--- src/rtl/clock_set_ctrl.sv ---
// Time-set controller for the BCD clock: run enable, hour/minute set sequence, shadow display, commit load.
// Optional auto-repeat on a held increment button is enabled with CLOCK_SET_REPEAT_EN.
module clock_set_ctrl #(
  parameter int unsigned TIMEOUT_S  = 30
`ifdef CLOCK_SET_REPEAT_EN
  , parameter int unsigned REPEAT_DLY = 25000000,
  parameter int unsigned REPEAT_PER = 5000000
`endif
) (
  input  logic       clk,
  input  logic       reset,
  input  logic       tick_1hz,
  input  logic       btn_mode,
  input  logic       btn_inc,
`ifdef CLOCK_SET_REPEAT_EN
  input  logic       btn_inc_hold,
`endif
  input  logic [7:0] cur_h,
  input  logic [7:0] cur_m,
  output logic       run_en,
  output logic       load,
  output logic [7:0] load_h,
  output logic [7:0] load_m,
  output logic       clear_s,
  output logic [1:0] set_mode,
  output logic [7:0] disp_h,
  output logic [7:0] disp_m,
  output logic [5:0] blink_mask
);

  typedef enum logic [1:0] {RUN = 2'd0, SET_H = 2'd1, SET_M = 2'd2, COMMIT = 2'd3} state_t;

  state_t     state, state_n;
  logic [7:0] sh_h, sh_h_n, sh_m, sh_m_n;
  logic [7:0] tmo, tmo_n;
  logic       phase, phase_n;
  logic       inc_ev;

  function automatic logic [7:0] bcd_inc(input logic [7:0] v, input logic [7:0] max);
    if (v == max)          return 8'h00;
    else if (v[3:0] == 4'd9) return {v[7:4] + 4'd1, 4'd0};
    else                   return {v[7:4], v[3:0] + 4'd1};
  endfunction

  // Corrupt counter values must not leak into the set sequence.
  function automatic logic [7:0] bcd_norm(input logic [7:0] v, input logic [7:0] max);
    if (v[7:4] > 4'd9 || v[3:0] > 4'd9 || v > max) return 8'h00;
    else                                           return v;
  endfunction

`ifdef CLOCK_SET_REPEAT_EN
  logic [31:0] rep_cnt;
  logic        rep_on, rep_pulse, in_set;

  assign in_set    = (state == SET_H) || (state == SET_M);
  assign rep_pulse = in_set && btn_inc_hold &&
                     (rep_on ? (rep_cnt == 32'(REPEAT_PER - 1)) : (rep_cnt == 32'(REPEAT_DLY - 1)));
  assign inc_ev    = btn_inc | rep_pulse;

  always_ff @(posedge clk) begin
    if (reset || !btn_inc_hold || !in_set) begin
      rep_cnt <= '0;
      rep_on  <= 1'b0;
    end else if (rep_pulse) begin
      rep_cnt <= '0;
      rep_on  <= 1'b1;
    end else begin
      rep_cnt <= rep_cnt + 32'd1;
    end
  end
`else
  assign inc_ev = btn_inc;
`endif

  always_comb begin
    state_n = state;
    sh_h_n  = sh_h;
    sh_m_n  = sh_m;
    phase_n = phase;
    tmo_n   = tmo;
    case (state)
      RUN: begin
        phase_n = 1'b0;
        tmo_n   = 8'd0;
        if (btn_mode) begin
          state_n = SET_H;
          sh_h_n  = bcd_norm(cur_h, 8'h23);
          sh_m_n  = bcd_norm(cur_m, 8'h59);
          phase_n = 1'b1;
        end
      end
      SET_H, SET_M: begin
        if (tick_1hz) begin
          phase_n = ~phase;
          tmo_n   = tmo + 8'd1;
        end
        if (btn_mode || inc_ev) tmo_n = 8'd0;
        // Mode wins over a coincident increment; any button cancels an expiring abort.
        if (btn_mode) begin
          state_n = (state == SET_H) ? SET_M : COMMIT;
        end else if (inc_ev) begin
          if (state == SET_H) sh_h_n = bcd_inc(sh_h, 8'h23);
          else                sh_m_n = bcd_inc(sh_m, 8'h59);
        end else if (tick_1hz && (tmo + 8'd1) == TIMEOUT_S[7:0]) begin
          state_n = RUN;
        end
      end
      COMMIT: begin
        state_n = RUN;
        phase_n = 1'b0;
      end
      default: state_n = RUN;
    endcase
  end

  always_ff @(posedge clk) begin
    if (reset) begin
      state <= RUN;
      sh_h  <= 8'h00;
      sh_m  <= 8'h00;
      phase <= 1'b0;
      tmo   <= 8'd0;
    end else begin
      state <= state_n;
      sh_h  <= sh_h_n;
      sh_m  <= sh_m_n;
      phase <= phase_n;
      tmo   <= tmo_n;
    end
  end

  // Outputs are decoded from next-state values so they line up with the state register.
  always_ff @(posedge clk) begin
    if (reset) begin
      run_en     <= 1'b1;
      load       <= 1'b0;
      clear_s    <= 1'b0;
      load_h     <= 8'h00;
      load_m     <= 8'h00;
      blink_mask <= 6'b0;
    end else begin
      run_en  <= (state_n == RUN);
      load    <= (state_n == COMMIT);
      clear_s <= (state_n == COMMIT);
      if (state_n == COMMIT) begin
        load_h <= sh_h_n;
        load_m <= sh_m_n;
      end
      if      (state_n == SET_H && phase_n) blink_mask <= 6'b110000;
      else if (state_n == SET_M && phase_n) blink_mask <= 6'b001100;
      else                                  blink_mask <= 6'b000000;
    end
  end

  assign set_mode = state;
  assign disp_h   = (state == RUN) ? cur_h : sh_h;
  assign disp_m   = (state == RUN) ? cur_m : sh_m;

endmodule
--- config.mk ---
export PLATFORM = asap7
export DESIGN_NAME = clock_set_ctrl
export DESIGN_NICKNAME = d
export VERILOG_FILES = /design/src/rtl/clock_set_ctrl.sv
export SDC_FILE = /design/constraint.sdc
export NUM_CORES = 1
export LEC_CHECK = 0
export ABC_AREA = 1
export BUFFER_PORTS_ARGS = -buffer_cell BUFx2_ASAP7_75t_R
export CORE_MARGIN = 2.5
export CORE_UTILIZATION = 45
export CORNER = BC
export DETAILED_ROUTE_END_ITERATION = 10
export MAX_ROUTING_LAYER = M5
export PLACE_DENSITY = 0.66
export REMOVE_ABC_BUFFERS = 1
export SLEW_MARGIN = 15
export SYNTH_ARGS = -nofsm -noshare
export SYNTH_HDL_FRONTEND = slang
export SYNTH_SLANG_ARGS = --single-unit
--- constraint.sdc ---
# times in ps, capacitances in fF
create_clock -name clk -period 195 [get_ports clk]
set_input_delay 19.5 -clock clk [delete_from_list [all_inputs] [get_ports clk]]
set_output_delay 19.5 -clock clk [all_outputs]
set_load 0.5 [all_outputs]
Yosys cells after proc, flatten, opt, wreduce, memory -nomap -nowiden
Cells that the tools add are included.

operators by class
  $lt $le $gt $ge = 6
  mux-type cells = 32
  $add $sub $neg = 5
  reduce and logical (&&, ||, !) cells = 14
  bitwise operators = 1
  equality and inequality tests = 12

operators with widths
  operator                                                                          count
  8-bit two-way mux                                                                 18
  8-bit case mux with 2 select lines                                                3
  4-bit by 1-bit adder with 4-bit output (second input constant)                    4
  4-bit greater-than comparator (second input constant)                             4
  8-bit by 1-bit adder with 8-bit output (second input constant)                    1
  2-bit == test (second input constant)                                             4
  4-bit == test (second input constant)                                             2
  8-bit by 5-bit == test with 1-bit output (second input constant)                  1
  8-bit by 6-bit == test with 1-bit output (second input constant)                  1
  8-bit by 7-bit == test with 1-bit output (second input constant)                  1
  8-bit by 6-bit greater-than comparator with 1-bit output (second input constant)  1
  8-bit by 7-bit greater-than comparator with 1-bit output (second input constant)  1
  2-bit two-way mux                                                                 4
  6-bit two-way mux                                                                 1
  2-bit case mux with 3 select lines                                                1
  1-bit logical OR                                                                  5
  2-bit by 1-bit == test with 1-bit output (second input constant)                  2
  2-bit zero test                                                                   2
  4-bit two-way mux                                                                 1
  2-bit OR reduction                                                                2
  1-bit logical AND                                                                 3
  1-bit two-way mux                                                                 3
  3-bit != test (second input constant)                                             1
  1-bit case mux with 3 select lines                                                1
  3 further kinds                                                                   3

storage, ports and cells
  word-level logic and storage cells = 81
  register bits after elaboration = 51
  output and inout port bits = 43

Longest topological paths before layout
Gate-level depths: netlist (run 1).

  depth in word-level cells = 11
  depth in mapped cells = 10
  gate-level depth less buffers = 10

Least setup slack after synthesis (run 1)
Ideal clock, no wire load.

  kind = flip-flop to flip-flop
  start = reg state[1] (netlist: set_mode[1])
  end = reg tmo[2]
  path slack = -3.9 ps
  cell stages (with the launch flop) = 9
  arrival time = 183.7 ps
  cells stage by stage = DFFHQNx1 -> INVx3 -> NOR2x2 -> NOR2x2 -> OR3x2 -> AOI21x1 -> INVx4 -> AO21x2 -> NOR2x2

between the ends
  longest elaborated chain between the ends = 4
  elaborated cells between the ends (all ways) = 8

RTL lines
  what                                                                              RTL line  source
  start: declaration                                                                33        state_t state, state_n;
  start signal: assignment                                                          124       state <= state_n;
  2-bit by 1-bit == test with 1-bit output / 2-bit == test (equally long branches)  81        case (state)
  2-bit OR reduction                                                                81
  3-bit != test (no line) / 2-bit nonzero test (equally long branches)              n/a
  2-bit AND reduction (no line)                                                     n/a
  end signal: assignment                                                            128       tmo <= tmo_n;
  end: declaration                                                                  35        logic [7:0] tmo, tmo_n;

Several ways; a longest one is shown, not always the timed one.
A chain may end at the register's enable or synchronous reset.

Final worst setup path (run 1)
  start = reg state[0] (netlist: set_mode[0])
  end = out disp_h[2]

between the ends
  longest elaborated chain between the ends = 2

RTL lines
  what               RTL line  source
  2-bit zero test    156       assign disp_h = (state == RUN) ? cur_h : sh_h;
  8-bit two-way mux  156
  end: declaration   26        output logic [7:0] disp_h,

No other way between the ends.

==> flow_metrics.env, run 1 <==
export IMPL_status="finished, violations left"
export IMPL_violations="setup timing"
export IMPL_tns_ps=-209
export IMPL_yosys_warnings=1
export IMPL_final_cell_count_no_fill=580
export IMPL_slew_headroom_pct=83.8
export IMPL_crit_chain="BUFx6f > BUFx6f > NAND2x2 > BUFx12f > NOR2x1 > AO21x1 > BUFx2"
export IMPL_drive_gt1_share_pct=38.4
export IMPL_critPathLaunchType="flip-flop"
export IMPL_crit_path_max_fanout=6
export IMPL_synth_top_area_cell="DFFHQNx1"
export IMPL_vias=3592
export IMPL_start_util_pct=47.3
export IMPL_post_synth_instance_area_um2=46.1
export IMPL_synth_top_cell_area_share_pct=29.7
export IMPL_max_clock_path_buffers=2
export IMPL_async_flop_share_pct=0
export IMPL_cts_tree="done"
export IMPL_n_fill_cell=545
export IMPL_clk_pin_slew_ps=32
export IMPL_dpl_cell_count=556
export IMPL_syn_area_per_cell_um2=0.115
export IMPL_grt_pass1_wl_um=1710
export IMPL_drv_cap=0
export IMPL_h_tree_depth=2
export IMPL_fin_crit_ps=207
export IMPL_cp_slowest_cell="DFFHQNx1"
export IMPL_vdd_drop_max_mv=5.20
export IMPL_period_share_pct=106
export IMPL_io_pins=64
export IMPL_die_w_um=15.1
export IMPL_drt_wl_total_um=1090
export IMPL_final_hold_violation_count=0
export IMPL_die_y_um=15.1
export IMPL_slew_violations=0
export IMPL_crit_required_ps=176
export IMPL_tightest_slew_ps=51.9
export IMPL_synth_seq_cells=47
export IMPL_syn_inst=403
export IMPL_worst_slack_ps=-12.1
export IMPL_die_area_um2=229
export IMPL_clock_latency_ps=42
export IMPL_fmax_mhz=4830
export IMPL_groute_usage_overall_pct=7.44
export IMPL_max_stage_delay_ps=46
export IMPL_gp_congestion=0.628
export IMPL_first_pass_iters=2
export IMPL_port_buffers=61
export IMPL_viasPerCell=6.19
export IMPL_cp_arrival_ps=188
export IMPL_first_iter_violations=15
export IMPL_numCtsBuffers=5
export IMPL_criticalPathCategory="flip-flop to output pin"
export IMPL_path_common_cell="BUFx6f"
export IMPL_syn_to_final_growth_pct=27.3
export IMPL_drc_errors=0
export IMPL_coreArea_um2=97.6
export IMPL_nets=529
export IMPL_endpoint_kind="output pin"
export IMPL_clockRootBuffer="BUFx2"
export IMPL_leakage_nw=39.0
export IMPL_rows=36
export IMPL_grt_max_degree=31
export IMPL_ys_seq_area_share_pct=29.7
export IMPL_overflow=0
export IMPL_grt_pass1_vias=3461
export IMPL_place_area_um2=54.7
export IMPL_postLayoutCoreUtil_pct=60.2
export IMPL_skew_ps=3.94
export IMPL_routedWlPerCell_um=1.88
export IMPL_diodes=0
export IMPL_rsz0062_at_grt="true"
export IMPL_synth_cell_type_count=39
export IMPL_hp_class="primary input to flip-flop"
export IMPL_ys_flop_type="DFFHQNx1"
export IMPL_dp_hpwl_um=879
export IMPL_cts_sinks=47
export IMPL_total_power_mw=0.843
export IMPL_synth_area_leaders="DFFHQNx1, NOR2x1, AOI21x1"
export IMPL_power_density_nw_per_um2=14300
export IMPL_finalInstanceArea_um2=58.7
export IMPL_setup_viol=32
export IMPL_cp_buffers_inverters=4
export IMPL_critPathTopFamily="buffers and inverters"
export IMPL_antenna_left=0
placed cells by master (no fill, tap or decap), types with 2 or more instances in the layout:
cell type	count
NOR3x1	3
BUFx6f	11
AOI22x1	2
NAND2x2	7
BUFx4f	5
NAND2x1	21
AO21x2	3
OR4x1	2
AND2x4	2
NOR2x2	13
INVx4	2
AOI21x1	33
INVx3	2
OAI21x1	11
INVx2	2
DFFHQNx1	47
AND3x1	20
OAI22x1	5
AND4x1	2
AO21x1	38
OA21x2	11
TIELOx1	2
BUFx3	41
AO32x1	3
AND3x4	2
NAND3x1	4
XOR2x2	8
NOR2x1	58
BUFx2	62
INVx1	58
AND2x2	15
OR2x2	2
logic make-up after synthesis:
kind of cell / after synthesis / share of synthesized area, %
compound gates: 110 / 25.8
flops: 47 / 29.7
buf+inv: 83 / 9.79
other cells: 1 / 0.0948
simple gates: 153 / 31.5
xor+xnor: 9 / 3.13
cells in the mapped netlist, types with 2 or more instances:
master    count
AND4x1        2
OAI22x1       5
BUFx2        11
OR2x2         2
AO21x1       40
AND2x4        2
AOI22x1       2
INVx3         3
DFFHQNx1     47
NAND3x1       4
AOI21x1      33
NOR3x1        3
AO32x1        3
OAI21x1      11
NAND2x1      25
XOR2x2        8
OR4x1         2
INVx1        60
NOR2x1       66
BUFx3         4
AND2x2       15
AND3x1       22
NAND2x2       3
NOR2x2        5
OA21x2       11
power by group:
group,switching [mW],internal [mW]
clock network,0.117,0.0822
registers,0.00829,0.380
logic,0.133,0.123
total,0.258,0.585
worst paths after layout:
kind / start / to / slack [ps] / cells past startpoint
setup / recovery: set_mode[0] / disp_h[2] / -12 / 7
hold / removal: cur_m[4] / load_m[4] / 4 / 4
setup reg to reg: set_mode[0] / tmo[2] / -9 / 10
hold reg to reg: load_h[0] / load_h[0] / 47 / 2
per-stage QoR:
step	setup WS [ps]	hold slack (ps)
2_1_floorplan	-54.3	14.2
3_3_place_gp	0.690	43.6
3_5_place_dp	-1.05	43.3
4_1_cts	-11.2	3.81
5_1_grt	-18.1	3.29
6_report	-12.1	4.43
flip-flops by register name (all words and copies together) (netlist names), 2 cells and up:
| register | cells |
|---|---|
| blink_mask | 2 |
| load_h | 8 |
| load_m | 8 |
| set_mode | 2 |
| sh_h | 8 |
| sh_m | 8 |
| tmo | 8 |
final cells by class:
type	count	area (um^2)	share of cell area (%)
multi-input combinational	272	28.9	49.1
sequential	47	13.7	23.3
timing repair buffer	114	10.1	17.2
inverter	66	3.19	5.44
tap	72	2.10	3.57
clock buffer	7	0.714	1.22
tie	2	0.0875	0.149
timing repair:
action | 4_1_cts | 5_1_grt
hold buffers | 3 | 0
hold endpoints to repair | 6 | 0
setup buffers | 7 | 5
setup endpoints to repair | 16 | 56
pin swaps | 5 | 16
resized for setup | 28 | 21
cloned | 2 | 0
worst reg2reg max path, stage delays in order (launching register included):
cell and delay, ps:
DFFHQNx1 47, BUFx6f 17, BUFx4f 17, INVx6 8, NOR2x2 9, NOR2x2 11
OR3x2 29, AOI21x1 20, INVx4 13, AO21x2 22, NOR2x2 7
metal layers:
metal  GRT usage (%)  wire [um]  vias up
M1                 -          -     1499
M2              12.9        432     1897
M3              11.2        515      166
M4              2.54        120       30
M5              1.03         24        0
M6                 -          0        0
M7                 -          0        -
(Power assumes the default switching activity.)
==> run 2, diff against run 1 <==
--- a/config.mk
+++ b/config.mk
@@ -11,7 +11,6 @@
 export CORE_UTILIZATION = 45
 export CORNER = BC
 export DETAILED_ROUTE_END_ITERATION = 10
-export MAX_ROUTING_LAYER = M5
 export PLACE_DENSITY = 0.66
 export REMOVE_ABC_BUFFERS = 1
 export SLEW_MARGIN = 15
==> constraint.sdc (replaced) <==
# times in ps, capacitances in fF
create_clock -name clk -period 195 [get_ports clk]
set_input_delay 9.75 -clock clk [delete_from_list [all_inputs] [get_ports clk]]
set_output_delay 9.75 -clock clk [all_outputs]
set_load 0.5 [all_outputs]
==> flow_metrics.env, run 2 (synthesis gave the netlist of run 1 again) <==
export IMPL_overflow=0
export IMPL_final_hold_violation_count=0
export IMPL_crit_required_ps=230
export IMPL_port_buffers=61
export IMPL_routedWlPerCell_um=1.88
export IMPL_status="finished, violations left"
export IMPL_min_delay_start="btn_mode"
export IMPL_postLayoutCoreUtil_pct=60.2
export IMPL_vdd_drop_max_mv=4.90
export IMPL_die_w_um=15.1
export IMPL_place_ws_ps=-2.91
export IMPL_final_common_cell="BUFx2"
export IMPL_tightest_slew_ps=55.6
export IMPL_first_iter_violations=31
export IMPL_drv_cap=0
export IMPL_rows=36
export IMPL_h_tree_depth=2
export IMPL_fmax_mhz=5030
export IMPL_coreArea_um2=97.6
export IMPL_rsz0062_at_grt="true"
export IMPL_numCtsBuffers=5
export IMPL_cp_arrival_ps=233
export IMPL_skew_ps=3.94
export IMPL_viasPerCell=6.29
export IMPL_max_clock_path_buffers=2
export IMPL_syn_to_final_growth_pct=27.3
export IMPL_clockRootBuffer="BUFx2"
export IMPL_endpoint_kind="flip-flop"
export IMPL_criticalPathCategory="flip-flop to flip-flop"
export IMPL_dp_hpwl_um=876
export IMPL_drt_wl_total_um=1110
export IMPL_slew_headroom_pct=82.6
export IMPL_nets=540
export IMPL_leakage_nw=38.8
export IMPL_wl_m4_um=111
export IMPL_cts_tree="done"
export IMPL_worst_r2r_path_depth=9
export IMPL_slew_violations=0
export IMPL_hp_class="primary input to flip-flop"
export IMPL_worst_slack_ps=-3.86
export IMPL_total_power_mw=0.889
export IMPL_r2r_setup_slack_ps=-4
export IMPL_tns_ps=-33.3
export IMPL_clock_latency_ps=42
export IMPL_crit_path_max_fanout=6
export IMPL_max_stage_delay_ps=47
export IMPL_hold_slack_ps=0.867
export IMPL_path_common_cell="NOR2x2"
export IMPL_crit_chain="BUFx3 > INVx3 > NOR2x2 > NOR2x2 > OR3x2 > AOI21x1 > INVx4 > AO21x2 > NOR2x2"
export IMPL_cp_buffers_inverters=3
export IMPL_critPathLaunchType="flip-flop"
export IMPL_diodes=0
export IMPL_startpoint="set_mode[1]"
export IMPL_min_path_cells=4
export IMPL_setup_viol=17
export IMPL_io_pins=64
export IMPL_gp_congestion=0.573
export IMPL_violations="setup timing"
export IMPL_drc_errors=0
export IMPL_die_area_um2=229
export IMPL_worstReg2RegStart="set_mode[1]"
export IMPL_routed_wl_m3_um=512
export IMPL_critPathTopFamily="simple AND/OR/NAND/NOR gates"
export IMPL_die_y_um=15.1
export IMPL_drive_gt1_share_pct=37.5
export IMPL_antenna_left=0
export IMPL_first_pass_iters=4
export IMPL_cts_sinks=47
export IMPL_cp_slowest_cell="DFFHQNx1"
export IMPL_grt_pass1_wl_um=1720
export IMPL_groute_usage_overall_pct=5.73
export IMPL_period_share_pct=102
export IMPL_vias=3722
export IMPL_m2_length_um=455
export IMPL_r2r_end="tmo[2]"
export IMPL_clk_pin_slew_ps=32
export IMPL_fin_crit_ps=199
export IMPL_final_cell_mix="BUFx2, NOR2x1, INVx1"
export IMPL_power_density_nw_per_um2=15100
export IMPL_start_util_pct=47.3
export IMPL_min_to="run_en"
export IMPL_grt_pass1_vias=3418
export IMPL_grt_max_degree=31
[run 2: worst max path at each step]
stage / slack (ps) / endpoint / depth (start not counted)
6_report: -4 / tmo[2] / 9
4_1_cts: -3 / disp_h[1] / 6
3_5_place_dp: -3 / tmo[2] / 9
3_3_place_gp: -3 / tmo[2] / 8
5_1_grt: -11 / disp_h[2] / 6
2_1_floorplan: -54 / load_m[3] / 7
[run 2: routing by layer]
layer | GRT usage, % | vias up | part of all wire [%]
M7 | 0 | - | 0
M6 | 0 | 0 | 0
M5 | 1.54 | 0 | 3.0
M4 | 2.29 | 37 | 10
M3 | 11.0 | 211 | 46
M2 | 12.9 | 1951 | 41
M1 | - | 1523 | -
[run 2: tightest hold or removal path, delay by kind of cell]
family / cells / cell delay, ps
compound gates: 2 / 19
buf+inv: 2 / 27
[run 2: report_power, final]
group / switching [mW] / internal, mW / leakage (nW)
Clock: 0.120 / 0.140 / 0.902
Combinational: 0.127 / 0.115 / 30.2
Sequential: 0.00823 / 0.380 / 7.70
Total: 0.255 / 0.635 / 38.8
[run 2: repair_timing]
action | 4_1_cts | 5_1_grt
setup buffers | 5 | 7
endpoints found under the hold margin | 24 | 0
gates cloned | 0 | 1
gates resized for setup | 5 | 13
pin swaps | 7 | 13
setup endpoints to repair | 26 | 36
hold buffers | 16 | 0
[run 2: cell type report]
| cell class | count | area, um^2 |
|---|---|---|
| inverters | 66 | 3.16 |
| repair buffers | 124 | 10.2 |
| multi-input cells | 273 | 28.4 |
| tie cells | 2 | 0.0875 |
| well taps | 72 | 2.10 |
| clock buffers | 8 | 1.06 |
| flip-flops and latches | 47 | 13.7 |
| fillers | 534 | 38.9 |
[run 2: stage by stage]
step | area (um^2) | cells
6_report | 58.8 | 592
5_1_grt | 58.8 | 592
4_1_cts | 57.5 | 585
3_5_place_dp | 54.6 | 556
3_3_place_gp | 54.6 | 556
2_1_floorplan | 44.8 | 387
==> run 3, diff against run 2 <==
--- a/config.mk
+++ b/config.mk
@@ -11,7 +11,7 @@
 export CORE_UTILIZATION = 45
 export CORNER = BC
 export DETAILED_ROUTE_END_ITERATION = 10
-export PLACE_DENSITY = 0.66
+export PLACE_DENSITY = 0.64
 export REMOVE_ABC_BUFFERS = 1
 export SLEW_MARGIN = 15
 export SYNTH_ARGS = -nofsm -noshare
==> constraint.sdc (replaced) <==
# times in ps, capacitances in fF
create_clock -name clk -period 196 [get_ports clk]
set_input_delay 9.8 -clock clk [delete_from_list [all_inputs] [get_ports clk]]
set_output_delay 9.8 -clock clk [all_outputs]
set_load 0.5 [all_outputs]
==> flow_metrics.env, run 3 (synthesis gave the netlist of run 1 again) <==
export IMPL_leakage_nw=38.6
export IMPL_crit_path_max_fanout=6
export IMPL_hp_class="primary input to flip-flop"
export IMPL_postLayoutCoreUtil_pct=59.9
export IMPL_final_cell_count_no_fill=594
export IMPL_drt_wl_total_um=1090
export IMPL_total_power_mw=0.832
export IMPL_slew_violations=0
export IMPL_h_tree_depth=2
export IMPL_cts_sinks=47
export IMPL_tightest_slew_ps=56.6
export IMPL_crit_chain="BUFx3 > BUFx6f > INVx6 > NOR2x2 > NOR2x2 > OR3x2 > AOI21x1 > INVx4 > AO21x2 > NOR2x2"
export IMPL_diodes=0
export IMPL_die_w_um=15.1
export IMPL_groute_usage_overall_pct=5.71
export IMPL_power_density_nw_per_um2=14200
export IMPL_drc_errors=0
export IMPL_port_buffers=61
export IMPL_drive_gt1_share_pct=37.4
export IMPL_slew_headroom_pct=82.3
export IMPL_path_common_cell="NOR2x2"
export IMPL_critPathTopFamily="simple AND/OR/NAND/NOR gates"
export IMPL_crit_required_ps=231
export IMPL_dp_hpwl_um=869
export IMPL_rows=36
export IMPL_final_hold_violation_count=0
export IMPL_vdd_drop_max_mv=4.19
export IMPL_die_y_um=15.1
export IMPL_drv_cap=0
export IMPL_gp_congestion=0.577
export IMPL_vias=3713
export IMPL_rsz0062_at_grt="true"
export IMPL_final_common_cell="BUFx2"
export IMPL_cp_buffers_inverters=4
export IMPL_status="finished, violations left"
export IMPL_max_stage_delay_ps=44
export IMPL_viasPerCell=6.25
export IMPL_overflow=0
export IMPL_skew_ps=4.39
export IMPL_pwr_share_comb_pct=28.6
export IMPL_cts_tree="done"
export IMPL_io_pins=64
export IMPL_grt_max_degree=30
export IMPL_first_pass_iters=2
export IMPL_grt_pass1_vias=3400
export IMPL_cp_slowest_cell="DFFHQNx1"
export IMPL_antenna_left=0
export IMPL_first_iter_violations=57
export IMPL_start_util_pct=47.3
export IMPL_criticalPathCategory="flip-flop to flip-flop"
export IMPL_numCtsBuffers=5
export IMPL_routedWlPerCell_um=1.83
export IMPL_fmax_mhz=4990
export IMPL_syn_to_final_growth_pct=26.8
export IMPL_power_switching_mw=0.256
export IMPL_sw_frac_of_total_pct=30.8
export IMPL_worst_slack_ps=-4.28
export IMPL_period_share_pct=102
export IMPL_internal_power_mw=0.576
export IMPL_die_area_um2=229
export IMPL_clock_latency_ps=43
export IMPL_fin_crit_ps=200
export IMPL_clockPowerShare_pct=25.0
export IMPL_dpl_cell_count=553
export IMPL_pwr_share_seq_pct=46.4
export IMPL_endpoint_kind="flip-flop"
export IMPL_clockRootBuffer="BUFx2"
export IMPL_setup_viol=5
export IMPL_max_clock_path_buffers=2
export IMPL_coreArea_um2=97.6
export IMPL_violations="setup timing"
export IMPL_grt_pass1_wl_um=1720
export IMPL_cp_arrival_ps=235
export IMPL_clk_pin_slew_ps=33
export IMPL_final_cell_mix="BUFx2, NOR2x1, INVx1"
export IMPL_nets=542
export IMPL_critPathLaunchType="flip-flop"
==> run 3: cell type report <==
type                       instances  area (um^2)
multi-input combinational        273         28.2
timing repair buffer             126         10.5
sequential                        47         13.7
tie                                2       0.0875
inverter                          66         3.15
clock inverter                     1       0.0729
clock buffer                       7        0.714
tap                               72         2.10
fill                             567         39.1
==> run 3: repair_timing <==
| action | CTS | global route |
|---|---|---|
| hold buffers | 16 | 0 |
| endpoints found under the setup margin | 17 | 37 |
| setup buffers | 4 | 12 |
| pin swaps | 2 | 14 |
| gates cloned | 0 | 1 |
| gates resized for setup | 5 | 8 |
| endpoints found under the hold margin | 28 | 0 |
==> run 3: final timing paths <==
kind	from	end	slack (ps)	cells after the start
max	set_mode[0]	tmo[2]	-4	10
min	cur_m[0]	load_m[0]	1	4
max reg2reg	set_mode[0]	tmo[2]	-4	10
min reg2reg	load_h[5]	load_h[5]	47	2
==> run 3: power by group through the flow <==
| stage | clock, mW | sequential, mW | combinational (mW) |
|---|---|---|---|
| after global placement | 0 | 0.401 | 0.215 |
| after floorplan | 0 | 0.406 | 0.125 |
| after detailed placement | 0 | 0.401 | 0.216 |
| after global routing | 0.219 | 0.387 | 0.251 |
| after CTS | 0.211 | 0.386 | 0.233 |
| final | 0.208 | 0.386 | 0.238 |
==> run 3: metal layers <==
layer	routed length, um	track usage, %	up-vias
M7	0	0	-
M6	0	0	0
M5	28	1.15	0
M4	118	2.68	35
M3	501	11.2	204
M2	439	12.7	1947
M1	-	-	1527
==> run 3: per-stage QoR <==
step	setup TNS, ps	cell area, um^2	hold WS (ps)	setup WS [ps]
finish	-9.91	58.5	1.18	-4.28
global route	-139	58.5	1.07	-12.8
CTS	-10.9	57.1	1.15	-3.47
detailed placement	-0.550	54.4	33.3	-0.550
global placement	0	54.4	33.0	1.27
floorplan	-1457	44.8	4.53	-53.3
==> run 3: worst min-delay path: stages <==
cell      delay [ps]
BUFx2             11
BUFx2             14
AOI211x1          14
AOI21x1            8
